--- config.mk ---
export PLATFORM = ihp-sg13g2
export DESIGN_NAME = instr_encoder_flat
export DESIGN_NICKNAME = d
export VERILOG_FILES = /design/src/rtl/instr_encoder_if.sv /design/src/rtl/instr_encoder.sv /design/src/flat_wrapper.sv
export SDC_FILE = /design/constraint.sdc
export NUM_CORES = 1
export LEC_CHECK = 0
export BUFFER_PORTS_ARGS = -buffer_cell sg13g2_buf_4
export CELL_PAD_IN_SITES_DETAIL_PLACEMENT = 1
export CELL_PAD_IN_SITES_GLOBAL_PLACEMENT = 1
export CORE_AREA = 24 24 158 161
export CTS_BUF_LIST = sg13g2_buf_2 sg13g2_buf_4 sg13g2_buf_8
export CTS_CLUSTER_SIZE = 8
export DETAILED_ROUTE_END_ITERATION = 10
export DIE_AREA = 0 0 182 185
export PLACE_DENSITY = 0.83
export SETUP_SLACK_MARGIN = 0.15
export SYNTH_ARGS = -nofsm -noshare
export SYNTH_HDL_FRONTEND = slang
export SYNTH_SLANG_ARGS = --single-unit
--- constraint.sdc ---
create_clock -name clk -period 3.78 [get_ports clk]
set_input_delay 0.756 -clock clk [delete_from_list [all_inputs] [get_ports clk]]
set_output_delay 0.756 -clock clk [all_outputs]
set_load 0.02 [all_outputs]
--- src/rtl/instr_encoder_if.sv ---
// Streaming bundle between a request producer and the RV32I instruction encoder.
// The master drives decoded fields and consumes encoded words; the slave is the encoder.
interface instr_encoder_if #(
  parameter int AW  = 32,
  parameter int ECW = 8
);
  logic           in_valid;
  logic           in_ready;
  logic [3:0]     kind;
  logic [2:0]     funct3;
  logic           f7b;
  logic [4:0]     rd;
  logic [4:0]     rs1;
  logic [4:0]     rs2;
  logic [31:0]    imm;
  logic           out_valid;
  logic           out_ready;
  logic [31:0]    instr;
  logic [AW-1:0]  addr;
  logic           err;
  logic [ECW-1:0] err_cnt;

  modport master (
    output in_valid, kind, funct3, f7b, rd, rs1, rs2, imm, out_ready,
    input  in_ready, out_valid, instr, addr, err, err_cnt
  );

  modport slave (
    input  in_valid, kind, funct3, f7b, rd, rs1, rs2, imm, out_ready,
    output in_ready, out_valid, instr, addr, err, err_cnt
  );
endinterface

--- src/rtl/instr_encoder.sv ---
// RV32I instruction encoder: packs decoded fields into a 32-bit word and streams it
// out through a single output register, tagging each word with a running byte address.
// Requests whose immediate cannot be represented are consumed, flagged and counted.
module instr_encoder #(
  parameter int            AW        = 32,
  parameter logic [AW-1:0] BASE_ADDR = '0,
  parameter int            ECW       = 8
) (
  input logic            clk,
  input logic            rst,
  input logic            clr,
  instr_encoder_if.slave bus
);

  typedef enum logic [3:0] {
    K_R     = 4'd0,
    K_I     = 4'd1,
    K_LOAD  = 4'd2,
    K_JALR  = 4'd3,
    K_S     = 4'd4,
    K_B     = 4'd5,
    K_LUI   = 4'd6,
    K_AUIPC = 4'd7,
    K_JAL   = 4'd8
  } kind_t;

  logic [31:0]    imm;
  logic [31:0]    word;
  logic           legal;
  logic           fits12;
  logic           fits13;
  logic           fits21;
  logic           in_ready;
  logic           accept;
  logic           drain;
  logic           out_valid_q;
  logic [31:0]    instr_q;
  logic [AW-1:0]  addr_q;
  logic           err_q;
  logic [ECW-1:0] cnt_q;

  assign imm    = bus.imm;
  assign fits12 = (imm[31:11] == '0) || (imm[31:11] == '1);
  assign fits13 = (imm[31:12] == '0) || (imm[31:12] == '1);
  assign fits21 = (imm[31:20] == '0) || (imm[31:20] == '1);

  assign in_ready = !out_valid_q || bus.out_ready;
  assign accept   = bus.in_valid && in_ready;
  assign drain    = out_valid_q && bus.out_ready;

  assign bus.in_ready  = in_ready;
  assign bus.out_valid = out_valid_q;
  assign bus.instr     = instr_q;
  assign bus.addr      = addr_q;
  assign bus.err       = err_q;
  assign bus.err_cnt   = cnt_q;

  // Pack the fields for the requested format and decide whether the immediate is encodable.
  always_comb begin
    word  = '0;
    legal = 1'b0;
    case (bus.kind)
      K_R: begin
        word  = {1'b0, bus.f7b, 5'b0, bus.rs2, bus.rs1, bus.funct3, bus.rd, 7'b0110011};
        legal = 1'b1;
      end
      K_I: begin
        if (bus.funct3 == 3'd1 || bus.funct3 == 3'd5) begin
          word  = {1'b0, bus.f7b, 5'b0, imm[4:0], bus.rs1, bus.funct3, bus.rd, 7'b0010011};
          legal = (imm[31:5] == '0);
        end else begin
          word  = {imm[11:0], bus.rs1, bus.funct3, bus.rd, 7'b0010011};
          legal = fits12;
        end
      end
      K_LOAD: begin
        word  = {imm[11:0], bus.rs1, bus.funct3, bus.rd, 7'b0000011};
        legal = fits12;
      end
      K_JALR: begin
        word  = {imm[11:0], bus.rs1, 3'b000, bus.rd, 7'b1100111};
        legal = fits12;
      end
      K_S: begin
        word  = {imm[11:5], bus.rs2, bus.rs1, bus.funct3, imm[4:0], 7'b0100011};
        legal = fits12;
      end
      K_B: begin
        word  = {imm[12], imm[10:5], bus.rs2, bus.rs1, bus.funct3, imm[4:1], imm[11], 7'b1100011};
        legal = fits13 && !imm[0];
      end
      K_LUI: begin
        word  = {imm[31:12], bus.rd, 7'b0110111};
        legal = (imm[11:0] == '0);
      end
      K_AUIPC: begin
        word  = {imm[31:12], bus.rd, 7'b0010111};
        legal = (imm[11:0] == '0);
      end
      K_JAL: begin
        word  = {imm[20], imm[10:1], imm[11], imm[19:12], bus.rd, 7'b1101111};
        legal = fits21 && !imm[0];
      end
      default: begin
        word  = '0;
        legal = 1'b0;
      end
    endcase
  end

  // Output register, address counter and error bookkeeping; reset beats clear, clear beats increment.
  always_ff @(posedge clk) begin
    if (rst) begin
      out_valid_q <= 1'b0;
      instr_q     <= '0;
      addr_q      <= BASE_ADDR;
      err_q       <= 1'b0;
      cnt_q       <= '0;
    end else begin
      if (accept && legal) begin
        out_valid_q <= 1'b1;
        instr_q     <= word;
      end else if (drain) begin
        out_valid_q <= 1'b0;
      end
      if (clr) begin
        addr_q <= BASE_ADDR;
      end else if (drain) begin
        addr_q <= addr_q + AW'(4);
      end
      err_q <= accept && !legal;
      if (accept && !legal && cnt_q != '1) begin
        cnt_q <= cnt_q + ECW'(1);
      end
    end
  end

endmodule

--- src/flat_wrapper.sv ---
// flat-port wrapper written by rule: the top's interface ports become plain ports
module instr_encoder_flat 
#(
  parameter int            AW        = 32,
  parameter logic [AW-1:0] BASE_ADDR = '0,
  parameter int            ECW       = 8
)
  (clk, rst, clr, bus_in_valid, bus_kind, bus_funct3, bus_f7b, bus_rd, bus_rs1, bus_rs2, bus_imm, bus_out_ready, bus_in_ready, bus_out_valid, bus_instr, bus_addr, bus_err, bus_err_cnt);
  instr_encoder_if #(.AW(AW), .ECW(ECW)) bus_i ();
  input logic clk;
  input logic rst;
  input logic clr;
  input wire logic [$bits(bus_i.in_valid)-1:0] bus_in_valid;
  input wire logic [$bits(bus_i.kind)-1:0] bus_kind;
  input wire logic [$bits(bus_i.funct3)-1:0] bus_funct3;
  input wire logic [$bits(bus_i.f7b)-1:0] bus_f7b;
  input wire logic [$bits(bus_i.rd)-1:0] bus_rd;
  input wire logic [$bits(bus_i.rs1)-1:0] bus_rs1;
  input wire logic [$bits(bus_i.rs2)-1:0] bus_rs2;
  input wire logic [$bits(bus_i.imm)-1:0] bus_imm;
  input wire logic [$bits(bus_i.out_ready)-1:0] bus_out_ready;
  output wire logic [$bits(bus_i.in_ready)-1:0] bus_in_ready;
  output wire logic [$bits(bus_i.out_valid)-1:0] bus_out_valid;
  output wire logic [$bits(bus_i.instr)-1:0] bus_instr;
  output wire logic [$bits(bus_i.addr)-1:0] bus_addr;
  output wire logic [$bits(bus_i.err)-1:0] bus_err;
  output wire logic [$bits(bus_i.err_cnt)-1:0] bus_err_cnt;
  assign bus_i.in_valid = bus_in_valid;
  assign bus_i.kind = bus_kind;
  assign bus_i.funct3 = bus_funct3;
  assign bus_i.f7b = bus_f7b;
  assign bus_i.rd = bus_rd;
  assign bus_i.rs1 = bus_rs1;
  assign bus_i.rs2 = bus_rs2;
  assign bus_i.imm = bus_imm;
  assign bus_i.out_ready = bus_out_ready;
  assign bus_in_ready = bus_i.in_ready;
  assign bus_out_valid = bus_i.out_valid;
  assign bus_instr = bus_i.instr;
  assign bus_addr = bus_i.addr;
  assign bus_err = bus_i.err;
  assign bus_err_cnt = bus_i.err_cnt;
  instr_encoder #(.AW(AW), .BASE_ADDR(BASE_ADDR), .ECW(ECW)) u_core (.clk(clk), .rst(rst), .clr(clr), .bus(bus_i));
endmodule
== Yosys cells after proc, flatten, opt, wreduce, memory -nomap -nowiden ==
Index checks and enable logic that the tools add are counted.

* Flip-flop bits (word level): 74
* Input bits: 60
* Logic and storage cells: 52

* Add/sub/neg operators: 2
* Eq/ne operators: 14
* Mux-type cells: 6
* Reductions and logical operators: 25

{| class="wikitable"
|+ Operator list
! operator !! count
|-
| $pmux W32 S9 || 1
|-
| $add A32 B3 Y32 const B || 1
|-
| $mux W32 || 1
|-
| $logic_not A27 Y1 || 1
|-
| $logic_not A12 Y1 || 2
|-
| $eq A21 B21 Y1 const B || 1
|-
| $logic_not A21 Y1 || 1
|-
| $eq A20 B20 Y1 const B || 1
|-
| $logic_not A20 Y1 || 1
|-
| $eq A4 B3 Y1 const B || 4
|-
| $eq A12 B12 Y1 const B || 1
|-
| $add A8 B1 Y8 const B || 1
|-
| $eq A4 B2 Y1 const B || 2
|-
| $ne A8 B8 Y1 const B || 1
|-
| $logic_and A1 B1 Y1 || 7
|-
| $pmux W1 S6 || 1
|-
| $logic_or A1 B1 Y1 || 5
|-
| $eq A4 B1 Y1 const B || 1
|-
| $eq A4 B4 Y1 const B || 1
|-
| $logic_not A4 Y1 || 1
|-
| $reduce_or A2 Y1 || 2
|-
| $eq A3 B1 Y1 const B || 1
|-
| $eq A3 B3 Y1 const B || 1
|-
| $logic_not A1 Y1 || 3
|-
| 3 further kinds || 5
|}

== Logic depth before layout (Yosys ltp) ==
Gate-level depths: netlist of the first run.

* Depth in word-level cells: 7
* Mapped depth: 11
* Mapped depth without buffers: 7

== Worst setup path before layout of the first run ==
Ideal clock, no wire load.

* Path kind: input-to-reg
* Start: input port bus_out_ready
* End: register u_core.addr_q[20] (netlist: u_core.bus.addr[20])
* Arrival: 2008 ps
* Setup slack: 1652 ps
* Stages: 9
* Cells stage by stage: and4_1 buf_8 nand4_1 nor4_2 and4_1 buf_8 nand4_1 xor2_1 nor2_2

* Cells in the longest elaborated chain, start to end: 1

{| class="wikitable"
|+ Ends and longest elaborated chain
! element !! RTL line !! RTL
|-
| start, declared || flat_wrapper.sv:21 || <nowiki>input wire logic [$bits(bus_i.out_ready)-1:0] bus_out_ready;</nowiki>
|-
| $logic_and A1 B1 Y1 || instr_encoder.sv:49 || <nowiki>assign drain = out_valid_q && bus.out_ready;</nowiki>
|-
| end signal, assigned || instr_encoder.sv:129 || <nowiki>addr_q <= addr_q + AW'(4);</nowiki>
|-
| end, declared || instr_encoder.sv:38 || <nowiki>logic [AW-1:0] addr_q;</nowiki>
|}

No other way between the ends.
A chain may end at the register's enable or synchronous reset.

== Worst setup path in the final report of the first run ==
* Start: input port bus_kind[2]
* End: register u_core.instr_q[18] (netlist: u_core.bus.instr[18])

* Cells in the longest elaborated chain, start to end: 4

{| class="wikitable"
|+ Ends and longest elaborated chain
! element !! RTL line !! RTL
|-
| start, declared || flat_wrapper.sv:14 || <nowiki>input wire logic [$bits(bus_i.kind)-1:0] bus_kind;</nowiki>
|-
| $eq A4 B2 Y1 or $eq A4 B3 Y1 (tied branches) || instr_encoder.sv:62 || <nowiki>case (bus.kind)</nowiki>
|-
| $reduce_or A3 Y1 (no source line) or $reduce_or A2 Y1 (tied branches) || -- ||
|-
| $pmux W1 S6 || instr_encoder.sv:62 ||
|-
| $logic_and A1 B1 Y1 || instr_encoder.sv:120 || <nowiki>if (accept && legal) begin</nowiki>
|-
| end signal, assigned || instr_encoder.sv:122 || <nowiki>instr_q <= word;</nowiki>
|-
| end, declared || instr_encoder.sv:37 || <nowiki>logic [31:0] instr_q;</nowiki>
|}

Several ways; a longest one is shown, not always the timed one.

==> results.cfg, run 1 <==
[sta]
final_hold_viol_count = 0
setup_viol = 0
rsz0062_at_grt = false
fmax_mhz = 427
tns_ps = 0
drv_fanout = 1
tightest_slew_ps = 491
maxSlewHeadroom = 0.804
slew_violations = 0
layout_setup_ws_ps = 1440
clock_skew_ps = 5.60
finalCriticalPeriod_ps = 2340
fin_crit_sh = 0.619

[clocking]
hold_buffers = 0
cts_sinks = 71
cts_setup_buffers = 0
cts_resized = 0
clock_latency_ps = 330
clockBufferDepth = 2
root_buffer = buf_4
cts_buffers = 17
cts_max_level = 4
cts_tree = built
path_clk_slew_ps = 30

[detailed_routing]
vias_per_cell = 6.02
wire_per_inst_microns = 29.7
wirelength_mm = 22.6
drcViolationCount = 0
first_pass_iters = 6
vias = 4578
drt_iter0_markers = 278
ant_nets = 0

[synthesis]
syn_inst = 535
synth_most_common_cell = dfrbpq_1
ys_types = 33
synth_comb_area_leader = simple AND/OR/NAND/NOR gates
yosysWarnings = 1
synth_compound_area_frac = 0.138
synthTopCellsByCount = 71 x dfrbpq_1, 70 x nor2_1, 51 x nor3_1, 46 x a21oi_1, 35 x nand2_1
synth_simple_gate_area_share = 0.286
synth_area_sq_um = 7870
synth_top_area_frac = 0.442
synth_top_area_cell = dfrbpq_1
yosysSeqAreaShare = 0.442
synth.avg_cell_area_sq_um = 14.7
ys.flop_type = dfrbpq_1
synth_xor_xnor_area_share = 0.0535
synthTopCellsByArea = dfrbpq_1 44%, nor2_1 6.5%, nor3_1 5.9%
synthMuxAreaShare = 0.0138
ys_ff_latch = 71

[run_status]
violations = max-fanout violations
outcome = finished with violations

[worst_setup_path]
startpoint_type = input pin
cp_data_required_time_ps = 3990
critPathMaxFanout = 8
ff2ff_setup_slack_ps = 1970
cp.arrival_ps = 2550
path_class = input pin to flip-flop
endpoint_kind = flip-flop

[finish]
layout-drive-gt1-share = 0.201
nets = 814
antenna_cells = 0
area_growth_pct = 35.2

[pwr]
vdd.ir_drop.worst_v = 0.00315
leakage_nw = 425
power_density_nw_per_um2 = 164

[flow_run]
maxCapViolCount = 0

[floorplan]
rows = 35
core_area_sq_um = 17700
dieWidth_microns = 182
chipHeight_microns = 185
pin_count = 135
start_util = 0.444
dieArea_sq_um = 33700
taps = 0

[grt]
grt_pass1_wl_mm = 34.4
antenna_found_initial = 0
grt_use_total = 0.0903
overflow = 0
grt_max_degree = 17
grt_pass1_vias = 4760

[place]
place_congestion = 0.554
numPortBuffers = 132
pre_cts_ws_ps = 1110
dp_hpwl_mm = 18.5

[hold_path]
hp-class = flip-flop to flip-flop
## worst max-delay path, stage by stage
cell and delay (ps):
buf_4 80, buf_1 170, buf_1 200, nor2b_1 60, a21oi_1 100, a21oi_1 110, a22oi_1 170, nand3_1 330
buf_1 200, buf_1 180, a21oi_1 130, nor3_1 60
## path summary, 6_finish.rpt
kind / from / end / cells past startpoint
setup / recovery: bus_kind[2] / u_core.bus.instr[18] / 12
hold / removal: u_core.bus.instr[15] / u_core.bus.instr[15] / 2
setup reg to reg: u_core.bus.out_valid / u_core.bus.addr[20] / 7
hold reg to reg: u_core.bus.instr[15] / u_core.bus.instr[15] / 2
## cell type report
type | count | area [sq um]
fill | 1256 | 7080
inverter | 19 | 105
timing repair buffer | 174 | 2220
clock inverter | 9 | 49.0
clock buffer | 17 | 392
multi-input combinational | 398 | 3860
sequential | 71 | 3480
tie | 73 | 530
## layer usage
metal	wire (microns)	vias to the layer above	track usage	share of wire
Metal1	-	2318	-	-
Metal5	8	-	0	0.00035
Metal4	685	2	0.00283	0.030
Metal2	12400	2134	0.242	0.55
Metal3	9510	124	0.131	0.42
## cells in the final DEF, fill, tap and decap left out, drive strengths merged, types with 5 or more instances in the layout
cell	synthesis	routed
o21ai	30	30
xnor2	10	10
mux2	6	6
buf	45	191
nor3	51	51
inv	19	28
dfrbpq	71	71
tiehi	1	71
nand2	35	35
and4	5	5
nand2b	8	8
and2	5	5
nor4	21	21
a21o	5	5
nor2	71	71
nand4	19	19
nand3	19	19
xor2	19	19
a22oi	25	25
nor2b	10	10
a21oi	46	46
## stage by stage
step                 util  hold WS (ps)  power [mW]  instance area [sq um]  instances
floorplan               -           330        1.12                   8380        606
global placement    0.575           286        1.20                  10200        735
detailed placement  0.575           292        1.20                  10200        735
CTS                 0.600           301        1.75                  10600        761
global route        0.600           313        1.80                  10600        761
finish              0.600           299        1.74                  10600        761
## power by group
group | switching, mW | internal [mW] | total (mW)
clock | 0.221 | 0.326 | 0.546
combinational | 0.0939 | 0.0675 | 0.162
sequential | 0.00529 | 1.03 | 1.03
## kinds of logic (layout without fill, tap and decap cells)
| group | after synthesis | after routing |
|---|---|---|
| AND/OR/NAND/NOR | 253 | 253 |
| AO/OA/AOI/OAI | 110 | 110 |
| flip-flops | 71 | 71 |
| buffers and inverters | 64 | 219 |
| XOR/XNOR | 29 | 29 |
| multiplexers | 6 | 6 |
| other | 2 | 73 |
## state kept, by name (all words and copies together), names as in the netlist
| signal | flops |
|---|---|
| u_core.bus.err_cnt | 8 |
| u_core.bus.out_valid | 1 |
| u_core.bus.addr | 30 |
| u_core.bus.instr | 31 |
| u_core.bus.err | 1 |
(Power assumes the default switching activity.)
==> run 2: changes to the inputs <==
--- a/config.mk
+++ b/config.mk
@@ -8,12 +8,12 @@
 export BUFFER_PORTS_ARGS = -buffer_cell sg13g2_buf_4
 export CELL_PAD_IN_SITES_DETAIL_PLACEMENT = 1
 export CELL_PAD_IN_SITES_GLOBAL_PLACEMENT = 1
-export CORE_AREA = 24 24 158 161
+export CORE_AREA = 24 24 169 172
 export CTS_BUF_LIST = sg13g2_buf_2 sg13g2_buf_4 sg13g2_buf_8
 export CTS_CLUSTER_SIZE = 8
 export DETAILED_ROUTE_END_ITERATION = 10
-export DIE_AREA = 0 0 182 185
-export PLACE_DENSITY = 0.83
+export DIE_AREA = 0 0 193 196
+export PLACE_DENSITY = 0.75
 export SETUP_SLACK_MARGIN = 0.15
 export SYNTH_ARGS = -nofsm -noshare
 export SYNTH_HDL_FRONTEND = slang
==> constraint.sdc (replaced) <==
create_clock -name clk -period 1.99 [get_ports clk]
set_input_delay 0.398 -clock clk [delete_from_list [all_inputs] [get_ports clk]]
set_output_delay 0.398 -clock clk [all_outputs]
set_load 0.02 [all_outputs]
==> run 2 against run 1 <==
Largest cell class unchanged. Highest routed layer is now Metal4. Critical path type unchanged. Non-clock buffer count increased by 14. Setup slack worse by 1200 ps. The run still ends with max-fanout violations unresolved. Hold slack got worse by 5.0 ps.
==> results.cfg, run 2 (synthesis gave the netlist of run 1 again) <==
[hold_path]
hp-class = flip-flop to flip-flop
hp-start = u_core.bus.instr[24]
min_path_cells = 2
min_to = u_core.bus.instr[24]

[sta]
tns_ps = 0
drv_fanout = 1
tightest_slew_ps = 327
finalCriticalPeriod_ps = 1730
final_hold_viol_count = 0
clock_skew_ps = 2.68
fin_crit_sh = 0.869
maxSlewHeadroom = 0.870
rsz0062_at_grt = false
setup_viol = 0
holdWs_ps = 294
fmax_mhz = 578
slew_violations = 0

[finish]
layout_commonest_cell = buf_4
layout-drive-gt1-share = 0.206
final_util = 0.518
multiInputGateArea_sq_um = 3860
seq_area_sq_um = 3480
layout_common_cells = 133 x buf_4, 71 x dfrbpq_1, 71 x tiehi, 70 x nor2_1, 51 x nor3_1
fin_cells = 775
nets = 828
area_growth_pct = 37.0
nFillCells = 1472
largest_reg_flops = 31
antenna_cells = 0

[grt]
grt_pass1_vias = 4716
grt_max_degree = 17
grt_use_total = 0.0790
antenna_found_initial = 0
grt_pass1_wl_mm = 33.8
overflow = 0

[clocking]
cts_setup_buffers = 0
cts_max_level = 4
cts_buffers = 17
clockBufferDepth = 2
root_buffer = buf_8
hold_buffers = 0
cts_sinks = 71
clock_latency_ps = 230
cts_resized = 0
path_clk_slew_ps = 30
cts_tree = built

[worst_setup_path]
r2r_start = u_core.bus.addr[3]
path_class = input pin to flip-flop
endpoint_kind = flip-flop
cp_data_required_time_ps = 2080
critPathMaxFanout = 8
rr_worst_depth = 7
crit_chain = buf_4 > buf_1 > nor2b_1 > a21oi_1 > a21oi_1 > a22oi_1 > and3_1 > buf_4 > buf_1 > nor4_1 > nor3_1
cpLargestDelayFamily = simple AND/OR/NAND/NOR gates
startpoint_type = input pin
path_depth = 11
regToRegEndpoint = u_core.bus.addr[20]
slowest_delay_ps = 290
path_buf_inv = 4
cpMaxStageDelayCell = and3_1
ff2ff_setup_slack_ps = 370
cp.arrival_ps = 1820

[floorplan]
dieWidth_microns = 193
rows = 38
core_area_sq_um = 20800
start_util = 0.378
dieArea_sq_um = 37800
pin_count = 135
taps = 0
chipHeight_microns = 196

[detailed_routing]
first_pass_iters = 4
vias = 4506
wire_per_inst_microns = 28.7
wirelength_mm = 22.2
ant_nets = 0
metal3_length_mm = 9.70
drt_iter0_markers = 328
metal4_length_microns = 433
drcViolationCount = 0
drt-metal2-wl_mm = 12.1
vias_per_cell = 5.81

[place]
dp_hpwl_mm = 18.6
place_inst = 749
place_congestion = 0.559
numPortBuffers = 132

[run_status]
violations = max-fanout violations
outcome = finished with violations

[pwr]
power_density_nw_per_um2 = 306
p_total_mw = 3.30
leakage_nw = 615
vdd.ir_drop.worst_v = 0.00577

[flow_run]
maxCapViolCount = 0
==> run 2: cell types whose count changed in the layout (fill, tap and decap cells not counted), sizes merged <==
cell	delta
buf	+14
==> run 2: layer usage <==
metal	vias up	GRT usage	part of all wire
Metal1	2349	-	-
Metal2	2079	0.202	0.54
Metal3	78	0.121	0.44
Metal4	0	0	0.019
Metal5	-	0	0
==> run 2: final cells by class <==
cell class | count | share of cell area
Clock inverter | 9 | 0.00454
Multi-Input combinational cell | 398 | 0.358
Inverter | 19 | 0.00976
Tie cell | 73 | 0.0491
Timing Repair Buffer | 188 | 0.218
Clock buffer | 17 | 0.0372
Sequential cell | 71 | 0.323
==> run 2: worst max-delay path by stage <==
stage / from / to / slack (ps)
floorplan: bus_out_ready / u_core.bus.addr[20] / 220
global placement: bus_out_ready / u_core.bus.addr[20] / 120
detailed placement: bus_kind[2] / u_core.bus.instr[13] / 50
CTS: bus_kind[2] / u_core.bus.instr[13] / 300
global route: bus_kind[2] / u_core.bus.instr[10] / 160
finish: bus_kind[2] / u_core.bus.instr[13] / 260
==> run 2: worst register-to-register path, stage by stage (launching register included) <==
cell and delay (ps):
dfrbpq_1 210, and4_1 220, nand4_1 190, nor4_2 230, and4_1 300, nand4_1 160
xor2_1 140, nor2_2 50
==> run 2: stage by stage <==
stage	instance area, sq um	setup WS [ps]
after floorplan	8380	220
final	10800	261
after global placement	10300	125
after global routing	10800	155
after detailed placement	10300	53.0
after CTS	10800	299
==> run 2: power breakdown <==
part | internal [mW] | total, mW | switching [mW]
logic | 0.133 | 0.313 | 0.180
clock network | 0.634 | 1.03 | 0.393
registers | 1.95 | 1.96 | 0.00923
total | 2.72 | 3.30 | 0.582
==> run 3: changes to the inputs <==
--- a/config.mk
+++ b/config.mk
@@ -6,13 +6,11 @@
 export NUM_CORES = 1
 export LEC_CHECK = 0
 export BUFFER_PORTS_ARGS = -buffer_cell sg13g2_buf_4
-export CELL_PAD_IN_SITES_DETAIL_PLACEMENT = 1
-export CELL_PAD_IN_SITES_GLOBAL_PLACEMENT = 1
-export CORE_AREA = 24 24 169 172
+export CORE_AREA = 24 24 151 154
 export CTS_BUF_LIST = sg13g2_buf_2 sg13g2_buf_4 sg13g2_buf_8
 export CTS_CLUSTER_SIZE = 8
 export DETAILED_ROUTE_END_ITERATION = 10
-export DIE_AREA = 0 0 193 196
+export DIE_AREA = 0 0 175 178
 export PLACE_DENSITY = 0.75
 export SETUP_SLACK_MARGIN = 0.15
 export SYNTH_ARGS = -nofsm -noshare
==> constraint.sdc (replaced) <==
create_clock -name clk -period 1.99 [get_ports clk]
set_input_delay 0.398 -clock clk [delete_from_list [all_inputs] [get_ports clk]]
set_output_delay 0.398 -clock clk [all_outputs]
set_load 0.05 [all_outputs]
==> run 3 against run 2 <==
The flow still finishes with violations (max-fanout violations). Largest power group unchanged. Final cell count decreased by 0.65%. First-iteration DRC count down 27%. Highest routed layer is now Metal5. Sequential cell count unchanged. Sequential power about the same. Largest cell class unchanged. Critical endpoint is now u_core.bus.addr[25]. Clock skew is 2.8 ps higher. Cell area shrank 0.25%.
==> results.cfg, run 3 (synthesis gave the netlist of run 1 again) <==
[run_status]
outcome = finished with violations
violations = max-fanout violations

[sta]
fmax_mhz = 609
tns_ps = 0
layout_setup_ws_ps = 347
slew_violations = 0
finalCriticalPeriod_ps = 1640
fin_crit_sh = 0.826
final_hold_viol_count = 0
rsz0062_at_grt = false
tightest_slew_ps = 309
maxSlewHeadroom = 0.877
clock_skew_ps = 5.47
setup_viol = 0
drv_fanout = 1

[clocking]
path_clk_slew_ps = 30
cts_sinks = 71
cts_setup_buffers = 0
cts_resized = 0
cts_buffers = 17
cts_max_level = 4
clockBufferDepth = 2
root_buffer = buf_4
hold_buffers = 0
clock_latency_ps = 330
cts_tree = built

[finish]
layout_common_cells = 135 x buf_4, 71 x dfrbpq_1, 71 x tiehi, 70 x nor2_1, 51 x nor3_1
fin_cells = 770
area_growth_pct = 36.6
nets = 823
final_util = 0.680
nFillCells = 785
final_area_sq_um = 10800
layout-drive-gt1-share = 0.206
layout_commonest_cell = buf_4
antenna_cells = 0
largest_reg_flops = 31

[grt]
grt_max_degree = 17
grt_use_total = 0.0875
grt_pass1_vias = 4598
grt_pass1_wl_mm = 31.1
antenna_found_initial = 0
overflow = 0

[flow_run]
maxCapViolCount = 0

[floorplan]
pin_count = 135
dieWidth_microns = 175
taps = 0
chipHeight_microns = 178
start_util = 0.498
dieArea_sq_um = 31200
core_area_sq_um = 15800
rows = 33

[pwr]
leakage_nw = 384
power_density_nw_per_um2 = 308
vdd.ir_drop.worst_v = 0.0105

[worst_setup_path]
slowest_delay_ps = 230
crit_chain = and4_1 > nand4_1 > nor4_2 > buf_1 > and3_1 > nand4_1 > xor2_1 > nor2_1
critPathMaxFanout = 5
path_class = flip-flop to flip-flop
startpoint_type = flip-flop
cpMaxStageDelayCell = and4_1
endpoint_kind = flip-flop
cp_data_required_time_ps = 2200
cp.arrival_ps = 1850
path_common_cell = nand4_1

[detailed_routing]
wirelength_mm = 19.9
drt_iter0_markers = 240
vias = 4560
wire_per_inst_microns = 25.8
first_pass_iters = 5
ant_nets = 0
drcViolationCount = 0
vias_per_cell = 5.92

[place]
numPortBuffers = 132
place_congestion = 0.572
place_inst = 744
pre_cts_ws_ps = 130
dp_hpwl_mm = 16.6
place_area_sq_um = 10300

[hold_path]
hp-class = input pin to flip-flop
==> run 3: cell count changes in the layout (fill, tap and decap cells not counted) <==
cell,delta
buf_2,-3
buf_4,+2
buf_1,-4
==> run 3: where the power goes <==
part	total [mW]	switching, mW	internal (mW)
clock	1.02	0.402	0.619
sequential	1.96	0.00917	1.95
combinational	0.327	0.195	0.133
total	3.31	0.605	2.70
==> run 3: final cells by class <==
| class | instances | area (sq um) | area share |
|---|---|---|---|
| Clock inverter | 9 | 49.0 | 0.00456 |
| Timing Repair Buffer | 183 | 2340 | 0.217 |
| Tie cell | 73 | 530 | 0.0493 |
| Multi-Input combinational cell | 398 | 3860 | 0.359 |
| Sequential cell | 71 | 3480 | 0.323 |
| Inverter | 19 | 105 | 0.00979 |
| Clock buffer | 17 | 392 | 0.0364 |
==> run 3: through the flow <==
stage                     power, mW  hold WS [ps]
final                          3.31           267
after global routing           3.43           239
after CTS                      3.33           261
after detailed placement       2.30           288
after global placement         2.30           288
after floorplan                2.15           415
==> run 3: path summary, 6_finish.rpt <==
| check | startpoint | cells past startpoint | end | slack [ps] |
|---|---|---|---|---|
| min | bus_in_valid | 3 | u_core.bus.out_valid | 270 |
| min reg2reg | u_core.bus.instr[30] | 2 | u_core.bus.instr[30] | 300 |
| max | u_core.bus.addr[2] | 8 | u_core.bus.addr[25] | 350 |
| max reg2reg | u_core.bus.addr[2] | 8 | u_core.bus.addr[25] | 350 |
==> run 3: critical path, delay by kind of cell, from the launching register on <==
family	cells	cell delay, ps
xor+xnor	1	130
buf+inv	1	130
flops	1	220
simple gates	6	1050
==> run 3: per-layer routing <==
layer   routed length [microns]  GRT usage  up-vias
Metal2                    10100      0.217     2033
Metal5                       13          0        -
Metal1                        -          -     2337
Metal4                      972    0.00348        2
Metal3                     8790      0.139      188
